==> config.mk <==
export PLATFORM = ihp-sg13g2
export DESIGN_NAME = gate_share_arbiter
export DESIGN_NICKNAME = d
export VERILOG_FILES = /design/src/rtl/gate_share_arbiter.sv
export SDC_FILE = /design/constraint.sdc
export NUM_CORES = 1
export LEC_CHECK = 0
export ABC_CLOCK_PERIOD_IN_PS = 1650
export BUFFER_PORTS_ARGS = -buffer_cell sg13g2_buf_4
export CAP_MARGIN = 20
export CORE_AREA = 20 20 103 106
export DETAILED_ROUTE_END_ITERATION = 7
export DIE_AREA = 0 0 123 126
export PLACE_DENSITY_LB_ADDON = 0.1
export SYNTH_ARGS = -nofsm -noshare
export SYNTH_HDL_FRONTEND = slang
export SYNTH_SLANG_ARGS = --single-unit
==> constraint.sdc <==
create_clock -name i_clk -period 1.65 [get_ports i_clk]
set_input_delay 0.165 -clock i_clk [delete_from_list [all_inputs] [get_ports i_clk]]
set_output_delay 0.165 -clock i_clk [all_outputs]
set_load 0.01 [all_outputs]
==> src/rtl/gate_share_arbiter.sv <==
// Round-robin sequencer sharing one registered 2-input AND unit among N_REQ requesters.
// Accepts one operand at a time and returns the result under a valid/ready handshake.
module gate_share_arbiter #(
    parameter int unsigned N_REQ = 4
) (
    input  logic                 i_clk,
    input  logic                 i_rst,
    input  logic [N_REQ-1:0]     i_req_valid,
    input  logic [2*N_REQ-1:0]   i_req_data,
    output logic [N_REQ-1:0]     o_req_ready,
    output logic [N_REQ-1:0]     o_resp_valid,
    output logic                 o_resp_data,
    input  logic                 i_resp_ready,
    output logic                 o_busy,
    output logic [15:0]          o_done_count
);
    localparam int unsigned IDX_W = (N_REQ > 1) ? $clog2(N_REQ) : 1;
    localparam int unsigned CNT_W = 16;
    localparam logic [N_REQ-1:0] ONE = {{(N_REQ-1){1'b0}}, 1'b1};

    typedef enum logic [1:0] {
        S_IDLE,
        S_EVAL,
        S_RESP
    } state_t;

    state_t             r_state;
    logic [IDX_W-1:0]   r_last;
    logic [IDX_W-1:0]   r_win;
    logic [1:0]         r_op;
    logic               r_result;
    logic [N_REQ-1:0]   r_resp_valid;
    logic               r_busy;
    logic [CNT_W-1:0]   r_done_count;

    logic               w_found;
    logic [IDX_W-1:0]   w_win;
    logic [1:0]         w_op;

    // Round-robin search starting just after the last completed grant.
    always_comb begin
        w_found = 1'b0;
        w_win   = '0;
        for (int unsigned i = 1; i <= N_REQ; i++) begin
            if (!w_found && i_req_valid[IDX_W'((32'(r_last) + i) % N_REQ)]) begin
                w_found = 1'b1;
                w_win   = IDX_W'((32'(r_last) + i) % N_REQ);
            end
        end
        w_op = 2'(i_req_data >> {w_win, 1'b0});
    end

    // Grant is combinational and suppressed while reset is held.
    assign o_req_ready = (r_state == S_IDLE && w_found && !i_rst) ? (ONE << w_win) : '0;

    always_ff @(posedge i_clk or posedge i_rst) begin
        if (i_rst) begin
            r_state      <= S_IDLE;
            r_last       <= IDX_W'(N_REQ - 1);
            r_win        <= '0;
            r_op         <= '0;
            r_result     <= 1'b0;
            r_resp_valid <= '0;
            r_busy       <= 1'b0;
            r_done_count <= '0;
        end else begin
            case (r_state)
                S_IDLE: begin
                    if (w_found) begin
                        r_op    <= w_op;
                        r_win   <= w_win;
                        r_busy  <= 1'b1;
                        r_state <= S_EVAL;
                    end
                end
                S_EVAL: begin
                    r_result     <= r_op[0] & r_op[1];
                    r_resp_valid <= ONE << r_win;
                    r_state      <= S_RESP;
                end
                S_RESP: begin
                    if (i_resp_ready) begin
                        r_last       <= r_win;
                        r_done_count <= r_done_count + CNT_W'(1);
                        r_resp_valid <= '0;
                        r_busy       <= 1'b0;
                        r_state      <= S_IDLE;
                    end
                end
                default: r_state <= S_IDLE;
            endcase
        end
    end

    assign o_resp_valid = r_resp_valid;
    assign o_resp_data  = r_result;
    assign o_busy       = r_busy;
    assign o_done_count = r_done_count;

endmodule

== After elaboration in Yosys (flattened, before gate mapping) ==
Index checks and enable logic that the tools add are counted.
Word-level totals
  register bits: 30
  input bits: 15
  ROM bits: 0
  latch bits: 0
  bits in writable memories: 0
  output and inout port bits: 26
  memories kept: 0
  logic and storage cells: 67
Cells by class
  reduce and logical (&&, ||, !) cells: 17
  multipliers: 0
  eq/ne operators: 4
  add/subtract/negate cells: 5
  bitwise gates (word level): 1
  order comparisons: 4
  multiplexer cells: 25
  shift operators: 3
  divide/modulo/power cells: 0
Operators with widths (number)
  $add 16x1->16 const B: 1
  $lt 2x3->1 const B: 4
  $mux 2: 6
  $mux 1: 10
  $bmux 1 s2: 4
  $mux 4: 2
  $pmux 4 s2: 1
  $reduce_and 2->1: 4
  $shl 1x2->4 const A: 2
  $shr 8x3->2: 1
  $pmux 2 s3: 1
  $logic_and 1x1->1: 5
  $add 2x1->2 const B: 2
  $add 2x2->2 const B: 2
  $logic_not 1->1: 4
  $ne 2x2->1 const B: 2
  $reduce_bool 2->1: 2
  $reduce_and 3->1: 1
  $eq 2x1->1 const B: 1
  $eq 2x2->1 const B: 1
  $logic_not 2->1: 1
  $pmux 1 s2: 1
  $and 1x1->1: 1

== Depth between registers and ports, before layout ==
Gate-level depths: netlist of run 1.
  depth in word-level cells: 16
  mapped depth: 6
  depth with buffers taken out: 5

== Worst setup path after synthesis of run 1 ==
Ideal clock, no wire load.
  path kind: reg2reg
  from: register r_state[1]
  to: register r_done_count[12], in the netlist o_done_count[12]
  stages on the path, launching flop included: 7
  slack: 0.471 ns
  required time: 1.527 ns
  data arrival time: 1.056 ns
  setup time: 0.123 ns
  path buffers: 1
  clock period less this slack: 1.179 ns
  path through: dfrbpq_1 nand2_2 nor4_2 and4_1 buf_8 nand4_1 xnor2_1
Between the ends
  word-level cells in the longest chain between the ends: 2
RTL lines
  start: declaration: line 27  | state_t r_state;
  start signal: assignment: line 58  | r_state <= S_IDLE;
  start signal: assignment: line 73  | r_state <= S_EVAL;
  start signal: assignment: line 79  | r_state <= S_RESP;
  $eq 2x2->1: line 67  | case (r_state)
  $reduce_and 2->1 (no source line)
  end signal: assignment: line 84  | r_done_count <= r_done_count + CNT_W'(1);
  end: declaration: line 34  | logic [CNT_W-1:0] r_done_count;
Every way passes these cells.
A chain may end at the register's enable or synchronous reset.

== Worst setup path in the final report of run 1 ==
  from: register r_last[1]
  to: output port o_req_ready[1]
Between the ends
  word-level cells in the longest chain between the ends: 16
  elaborated cells between the ends (all ways): 30
  classes of those cells: add/sub: 4; shift: 1; mux: 17; reduce/logical: 8
RTL lines
  start: declaration: line 28  | logic [IDX_W-1:0] r_last;
  start signal: assignment: line 59  | r_last <= IDX_W'(N_REQ - 1);
  start signal: assignment: line 83  | r_last <= r_win;
  $add 2x1->2: line 45, 47
  $bmux 1 s2: line 45  | if (!w_found && i_req_valid[IDX_W'((32'(r_last) + i) % N_REQ)]) begin
  $mux 1 (implied by the code): line 45
  $mux 1: line 45
  $logic_not 1->1: line 45
  $logic_and 1x1->1: line 45
  $mux 1: line 45
  $logic_not 1->1: line 45
  $logic_and 1x1->1: line 45
  $mux 1: line 45
  $logic_not 1->1: line 45
  $logic_and 1x1->1: line 45
  $mux 1: line 45
  $logic_and 1x1->1 (2 in series): line 54  | assign o_req_ready = (r_state == S_IDLE && w_found && !i_rst) ? (ONE << w_win) : '0;
  $mux 4 (*): line 54
  end: declaration: line 10  | output logic [N_REQ-1:0] o_req_ready,
Mark *: on every way between the ends. The rest lies on a longest branch, timed or not. The select of a mux whose other input is x is not followed.

==> summary.txt, run 1 <==
TritonCTS buffer count = 9
most common cell after layout, fill and taps aside = sg13g2_buf_4
iteration-0 DRC count of the detailed router = 52
antenna viol nets, final = 0
largest net degree at the start of global routing = 9
remaining design rule violation count = 0
antenna violations before repair = 0
number of inserted diodes = 0
routed length on Metal3 = 2.43 mm
Placement Cell Area = 3240 µm²
Final period util = 90.9%
signal arrival time at the worst endpoint = 1330 ps
Least-Margin Pin Slew = 275 ps
Rows = 22
Layout Utilization = 49.2%
P_leak = 240 nW
average detailed-routed wire length per instance = 25.1 µm
Final Routed Wirelength = 4.99 mm
number of nets in the finished design = 214
post-layout power = 0.00242 W
Routability Congestion = 0.518
highest-count cells in the layout ignoring fill and taps = sg13g2_buf_4 (49), sg13g2_dfrbpq_1 (30), sg13g2_inv_1 (14)
Bufs on Longest Clock Path = 2
root buf cell = sg13g2_buf_4
effective utilization at floorplan = 38.7%
number of tapcells = 0
synthesized netlist net count = 161
via count of the first global-routing pass = 1,315
relative area change from synthesis to final layout = 27.1%
GRT Resource Usage Total = 4.81%
area of the mapped netlist = 2660 µm²
worst setup path class = flop to primary output
y dimension of the die = 126 µm
final non-filler cell area = 3380 µm²
post-detailed-route via-to-cell ratio = 6.19
Floorplan Core Area = 6870 µm²
synthesized netlist cell count = 146
Clock H-tree levels = 3
Max IR drop VDD = 8.37 mV
Final Max Slew Viols = 0
run status = finished, final reports clean
later-pin clock latency in the skew report = 210 ps
Fin. Hold Viols = 0
number of buffers inserted by port buffering = 40
cts-stage hold buffer count = 0
number of sinks handled by clock tree synthesis = 30
Mapped Avg Cell Area = 18.2 µm²
Hold/Removal Path Class = primary input to flop
Detail Route Metal4 WL = 145 µm
achievable clock frequency = 667 MHz
Total Neg Setup Slack = 0 ps
biggest fanout along the worst timing path = 7
number of max-fanout violations in the final report = 0
horizontal die dimension = 123 µm
final critical-path required period = 1500 ps
leading cell types by total area after synthesis = sg13g2_dfrbpq_1 (55%), sg13g2_xnor2_1 (6.0%), sg13g2_o21ai_1 (4.4%)
number of flip-flops and latches in the synthesized netlist = 30
Remaining Overflow, GRT = 0
Yosys cell types = 27
max-cap violations = 0
placed wire-length estimate = 3.97 mm
power density over cell area = 718 nW/µm²
# Post-CTS Setup Buffers = 0
Resized cells post-CTS = 0
top routing layer in use = Metal4
fraction of synthesized cell area taken by the top area cell type = 55.3%
library cell with the largest summed area after synthesis = sg13g2_dfrbpq_1
unrepaired setup endpoints after global routing = no
Setup-failing EPs final = 0
io pins = 41
global-route wire length before repair = 8.07 mm
total die area = 15,500 µm²
CTS tree = built
Ys Warns = 1
total via count in the routed design = 1,232
element type at the critical path start = flop
number of iterations in the first detailed-routing pass = 4
fillers = 391
layout cell share with drive strength beyond 1 = 25.6%
clock input transition at the sequential cells of the worst setup and hold paths = 40 ps
proportion of synthesized chip area in sequential cells = 55.3%
Routed Metal2 length = 2.41 mm
element type at the critical path end = primary output
tightest slew margin relative to the limit = 89.0%
critical path required time = 1480 ps
final clock skew = 3.58 ps
[flip-flops by register name, summed over array words and instances (netlist names)]
register and cells:
o_busy 1, o_done_count 16, o_resp_data 1, o_resp_valid 4, r_last 2, r_op 2
r_state 2, r_win 2
[power by group]
group | internal, W | total [W] | switching, W
sequential | 0.00129 | 0.00143 | 0.000148
clock | 0.000202 | 0.000366 | 0.000164
combinational | 0.000333 | 0.000624 | 0.000290
[routing by layer]
| layer | vias up | track usage (%) |
|---|---|---|
| Metal5 | - | 0 |
| Metal2 | 560 | 11.3 |
| Metal4 | 0 | 0.0930 |
| Metal3 | 38 | 8.27 |
| Metal1 | 634 | - |
[per-stage QoR]
stage                     hold WS [ps]  setup WS [ps]  std cells
final                              156            151        199
after global routing               141           62.4        199
after CTS                          150            157        199
after detailed placement           278            298        188
after global placement             274            369        188
after floorplan                    265            471        146
[final timing paths]
| check | from | end | slack [ps] | cells after the start |
|---|---|---|---|---|
| min reg2reg | r_op[0] | o_resp_data | 290 | 2 |
| max | r_last[1] | o_req_ready[1] | 150 | 6 |
| min in group asynchronous | i_rst | r_state[0] | 240 | 2 |
| max in group asynchronous | i_rst | o_done_count[7] | 870 | 4 |
| max reg2reg | r_state[1] | o_done_count[15] | 280 | 5 |
| min | i_resp_ready | o_done_count[2] | 160 | 3 |
[cells by family after synthesis]
group                     synth area share (%)
AOI/OAI and AO/OA                         12.4
xor gates and xnor gates                  8.74
buffers and inverters                     3.89
DFF                                       55.3
muxes                                    0.683
and+or+nand+nor                           19.0
[critical path, stage by stage, from the launching register on]
cell and delay (ps):
sg13g2_dfrbpq_1 230, sg13g2_nand2b_1 120, sg13g2_o21ai_1 230, sg13g2_or2_1 200, sg13g2_nand3_1 130, sg13g2_nor2b_1 90, sg13g2_buf_4 110
[layout make-up]
type	instances	area [µm²]	share of cell area, %
clock buffer	9	131	3.87
clock inverter	2	10.9	0.322
inverter	12	65.3	1.93
multi-input combinational	101	1090	32.1
sequential	30	1470	43.5
timing repair buffer	45	617	18.3
[synthesized netlist by cell type (all sizes together)]
cell type and number:
inv 12, mux2 1, or2 5, xnor2 11
dfrbpq 30, xor2 5, and4 3, a21o 4
nor3 3, a22oi 1, and3 1, nor2 4
nand2b 6, buf 3, nor4 2, nand2 10
nor2b 6, o21ai 13, nand3b 1, nand3 5
and2 3, a21oi 7, a221oi 6, nand4 4
No activity file was read; power rests on OpenSTA's default activity.
==> run 2, diff against run 1 <==
--- a/config.mk
+++ b/config.mk
@@ -11,2 +11,3 @@
 export CORE_AREA = 20 20 103 106
+export CTS_BUF_LIST = sg13g2_buf_16
 export DETAILED_ROUTE_END_ITERATION = 7
--- a/constraint.sdc
+++ b/constraint.sdc
@@ -3,2 +3,2 @@
 set_output_delay 0.165 -clock i_clk [all_outputs]
-set_load 0.01 [all_outputs]
+set_load 0.1 [all_outputs]
==> summary.txt, run 2 (synthesis results as in run 1) <==
Routability Congestion = 0.534
remaining design rule violation count = 0
Rows = 22
total via count in the routed design = 1,212
relative area change from synthesis to final layout = 37.5%
beginning of the worst register-to-register path = r_state[1]
Final period util = 88.8%
worst hold path stage count = 3
signal arrival time at the worst endpoint = 1300 ps
CP Cell Sequence = nand2b_1, o21ai_1, or2_1, nor3_1, nor2b_1, buf_4
post-detailed-route via-to-cell ratio = 6.09
# Post-CTS Setup Buffers = 0
number of iterations in the first detailed-routing pass = 4
Total Neg Setup Slack = 0 ps
Detail Route Metal4 WL = 55 µm
cell-internal power = 0.00243 W
Final Routed Wirelength = 5.00 mm
highest-count cells in the layout ignoring fill and taps = sg13g2_buf_4 (40), sg13g2_dfrbpq_1 (30), sg13g2_inv_1 (14)
unrepaired setup endpoints after global routing = no
Floorplan Core Area = 6870 µm²
largest net degree at the start of global routing = 9
Clock H-tree levels = 3
Resized cells post-CTS = 0
sequential share of power = 40.6%
Fin. Hold Viols = 0
CP startpoint = r_last[1]
final clock skew = 1.94 ps
clock input transition at the sequential cells of the worst setup and hold paths = 20 ps
cells on worst reg2reg path = 5
beginning of the worst hold path = i_req_data[4]
TritonCTS buffer count = 9
routed length on Metal3 = 2.30 mm
Placement Cell Area = 3240 µm²
tightest slew margin relative to the limit = 87.9%
via count of the first global-routing pass = 1,308
element type at the critical path end = primary output
most common cell after layout, fill and taps aside = sg13g2_buf_4
total die area = 15,500 µm²
critical path's slowest cell = sg13g2_dfrbpq_1
number of flip-flops under the largest register name = 16
final critical-path required period = 1460 ps
Layout Utilization = 53.3%
effective utilization at floorplan = 38.7%
power density over cell area = 970 nW/µm²
antenna viol nets, final = 0
placed wire-length estimate = 3.96 mm
horizontal die dimension = 123 µm
Bufs on Longest Clock Path = 2
Remaining Overflow, GRT = 0
element type at the critical path start = flop
switching power share of the total = 31.6%
switching power = 0.00112 W
Top delay family on crit path = simple AND/OR/NAND/NOR gates
average detailed-routed wire length per instance = 25.1 µm
later-pin clock latency in the skew report = 160 ps
Least-Margin Pin Slew = 304 ps
placed cell count = 188
y dimension of the die = 126 µm
total number of cells along the worst setup path = 6
CP bufs+invs = 1
GRT Resource Usage Total = 4.79%
Final Max Slew Viols = 0
global-route wire length before repair = 8.01 mm
antenna violations before repair = 0
Routed Metal2 length = 2.65 mm
root buf cell = sg13g2_buf_16
Hold/Removal Path Class = primary input to flop
number of buffers inserted by port buffering = 40
Final Hold Slack = 218 ps
Combinational Power Share = 29.6%
number of sinks handled by clock tree synthesis = 30
P_leak = 232 nW
layout cell share with drive strength beyond 1 = 25.6%
CTS tree = built
io pins = 41
cts-stage hold buffer count = 0
final non-filler cell area = 3660 µm²
critical path required time = 1480 ps
final std cells w/o fill = 199
fraction of power consumed by the clock network = 29.7%
max-cap violations = 0
number of tapcells = 0
biggest fanout along the worst timing path = 7
Max IR drop VDD = 6.32 mV
number of nets in the finished design = 214
number of inserted diodes = 0
worst setup path class = flop to primary output
critical path's largest stage delay = 240 ps
iteration-0 DRC count of the detailed router = 37
run status = finished, final reports clean
number of max-fanout violations in the final report = 0
Setup-failing EPs final = 0
achievable clock frequency = 683 MHz
run 2: routing by layer:
layer | vias to the layer above | global-route usage (%) | part of all wire, %
Metal3 | 22 | 7.77 | 46
Metal1 | 637 | - | -
Metal5 | - | 0 | 0
Metal4 | 0 | 0 | 1.1
Metal2 | 553 | 12.0 | 53
run 2: path summary, 6_finish.rpt:
check	endpoint	slack, ps
setup reg to reg	o_done_count[12]	270
hold / removal	r_op[0]	220
max in group asynchronous	o_done_count[5]	820
setup / recovery	o_req_ready[2]	190
min in group asynchronous	r_state[0]	310
hold reg to reg	o_done_count[15]	280
run 2: cell type report:
cell class                 instances  area (µm²)
fill                             374        3210
sequential                        30        1470
multi-input combinational        101        1090
timing repair buffer              45         617
clock buffer                       9         408
inverter                          12        65.3
clock inverter                     2        10.9
run 2: worst min-delay path: cells and delay by family:
family | cells | cell delay (ps)
buffers and inverters | 1 | 60
AOI/OAI and AO/OA | 2 | 110
run 2: stage by stage:
step | power [W] | setup slack, ps
floorplan | 0.00221 | 11.6
global placement | 0.00249 | 385
detailed placement | 0.00251 | 261
CTS | 0.00357 | 171
global route | 0.00368 | 54.4
finish | 0.00355 | 185
run 2: power by group through the flow:
stage                     clock (W)  combinational, W  sequential, W
after floorplan                   0          0.000401        0.00181
after global placement            0           0.00106        0.00144
after detailed placement          0           0.00106        0.00145
after CTS                   0.00107           0.00106        0.00144
after global routing        0.00110           0.00112        0.00147
final                       0.00105           0.00105        0.00144
==> run 3, diff against run 2 <==
==> constraint.sdc (replaced) <==
create_clock -name i_clk -period 1.65 [get_ports i_clk]
set_input_delay 0.0825 -clock i_clk [delete_from_list [all_inputs] [get_ports i_clk]]
set_output_delay 0.0825 -clock i_clk [all_outputs]
set_load 0.1 [all_outputs]
==> summary.txt, run 3 (synthesis results as in run 1) <==
relative area change from synthesis to final layout = 37.5%
Routability Congestion = 0.515
total die area = 15,500 µm²
iteration-0 DRC count of the detailed router = 68
worst setup path class = flop to flop
number of nets in the finished design = 214
remaining design rule violation count = 0
Least-Margin Pin Slew = 271 ps
root buf cell = sg13g2_buf_16
biggest fanout along the worst timing path = 8
routing usage on Metal2 = 11.9%
fillers = 388
Top delay family on crit path = simple AND/OR/NAND/NOR gates
number of sinks handled by clock tree synthesis = 30
horizontal die dimension = 123 µm
critical path required time = 1680 ps
Total Neg Setup Slack = 0 ps
signal arrival time at the worst endpoint = 1420 ps
tightest slew margin relative to the limit = 89.2%
layout cell share with drive strength beyond 1 = 25.6%
Layout Utilization = 53.3%
cts-stage hold buffer count = 0
Fin. Hold Viols = 0
placed cell count = 188
final clock skew = 2.19 ps
Resized cells post-CTS = 0
final critical-path required period = 1390 ps
FF/Latch Area = 1470 µm²
run status = finished, final reports clean
average detailed-routed wire length per instance = 25.3 µm
most common cell after layout, fill and taps aside = sg13g2_buf_4
total via count in the routed design = 1,230
unrepaired setup endpoints after global routing = no
Floorplan Core Area = 6870 µm²
Detail Route Metal4 WL = 134 µm
post-detailed-route via-to-cell ratio = 6.18
CTS tree = built
minimum setup slack in the final design = 261 ps
element type at the critical path end = flop
number of iterations in the first detailed-routing pass = 4
GRT Resource Usage Total = 4.73%
final std cells w/o fill = 199
Routed Metal2 length = 2.50 mm
area taken by multi-input logic gates = 1090 µm²
Setup-failing EPs final = 0
max-cap violations = 0
highest-count cells in the layout ignoring fill and taps = sg13g2_buf_4 (40), sg13g2_dfrbpq_1 (30), sg13g2_inv_1 (14)
Bufs on Longest Clock Path = 2
antenna viol nets, final = 0
global-route wire length before repair = 8.01 mm
number of buffers inserted by port buffering = 40
TritonCTS buffer count = 9
CP Cell Sequence = nand2_2, nor4_2, and4_1, nand4_1, xnor2_1
Metal3 Use GR = 7.59%
antenna violations before repair = 0
critical path's slowest cell = sg13g2_and4_1
effective utilization at floorplan = 38.7%
Hold/Removal Path Class = primary input to flop
largest net degree at the start of global routing = 9
power density over cell area = 971 nW/µm²
# Post-CTS Setup Buffers = 0
Clock H-tree levels = 3
later-pin clock latency in the skew report = 160 ps
clock input transition at the sequential cells of the worst setup and hold paths = 20 ps
routed length on Metal3 = 2.39 mm
Metal4 Usage GRT = 0%
worst setup timing slack at the placement stage = 293 ps
Final period util = 84.2%
number of tapcells = 0
placed wire-length estimate = 3.99 mm
critical path's largest stage delay = 320 ps
achievable clock frequency = 720 MHz
Final Max Slew Viols = 0
y dimension of the die = 126 µm
number of max-fanout violations in the final report = 0
number of inserted diodes = 0
worst hold path stage count = 3
total number of cells along the worst setup path = 5
Max IR drop VDD = 8.39 mV
CP bufs+invs = 0
Remaining Overflow, GRT = 0
via count of the first global-routing pass = 1,262
element type at the critical path start = flop
io pins = 41
number of flip-flops under the largest register name = 16
Final Routed Wirelength = 5.03 mm
busiest layer in global routing = Metal2
P_leak = 230 nW
cells on worst reg2reg path = 5
Rows = 22
-- run 3: layout make-up --
type | count | share of cell area (%)
multi-input cells | 101 | 29.7
repair buffers | 45 | 16.9
flip-flops and latches | 30 | 40.2
clock buffers | 9 | 11.2
clock inverters | 2 | 0.298
inverters | 12 | 1.79
-- run 3: per-stage QoR --
| step | instance area [µm²] | hold WS, ps | power, W |
|---|---|---|---|
| after global placement | 3240 | 274 | 0.00249 |
| after global routing | 3660 | 135 | 0.00368 |
| after detailed placement | 3240 | 277 | 0.00251 |
| after CTS | 3660 | 127 | 0.00357 |
| final | 3660 | 142 | 0.00355 |
| after floorplan | 2660 | 210 | 0.00221 |
-- run 3: final timing paths --
path	startpoint	to	slack [ps]
min in group asynchronous	i_rst	r_win[0]	270
min	i_req_data[4]	r_op[0]	140
max reg2reg	r_state[1]	o_done_count[15]	260
max in group asynchronous	i_rst	o_done_count[14]	890
min reg2reg	r_op[0]	o_resp_data	290
max	r_state[1]	o_done_count[15]	260
-- run 3: power by group --
group / internal, W / switching [W]
Sequential: 0.00129 / 0.000151
Combinational: 0.000343 / 0.000714
Clock: 0.000793 / 0.000258
-- run 3: layer usage --
metal,vias up,part of all wire [%]
Metal5,-,0
Metal4,0,2.7
Metal3,31,48
Metal2,565,50
Metal1,634,-
-- run 3: worst reg2reg max path, stage by stage (launching register included) --
cell             delay (ps)
sg13g2_dfrbpq_1         250
sg13g2_nand2_2          130
sg13g2_nor4_2           250
sg13g2_and4_1           320
sg13g2_nand4_1          180
sg13g2_xnor2_1          130
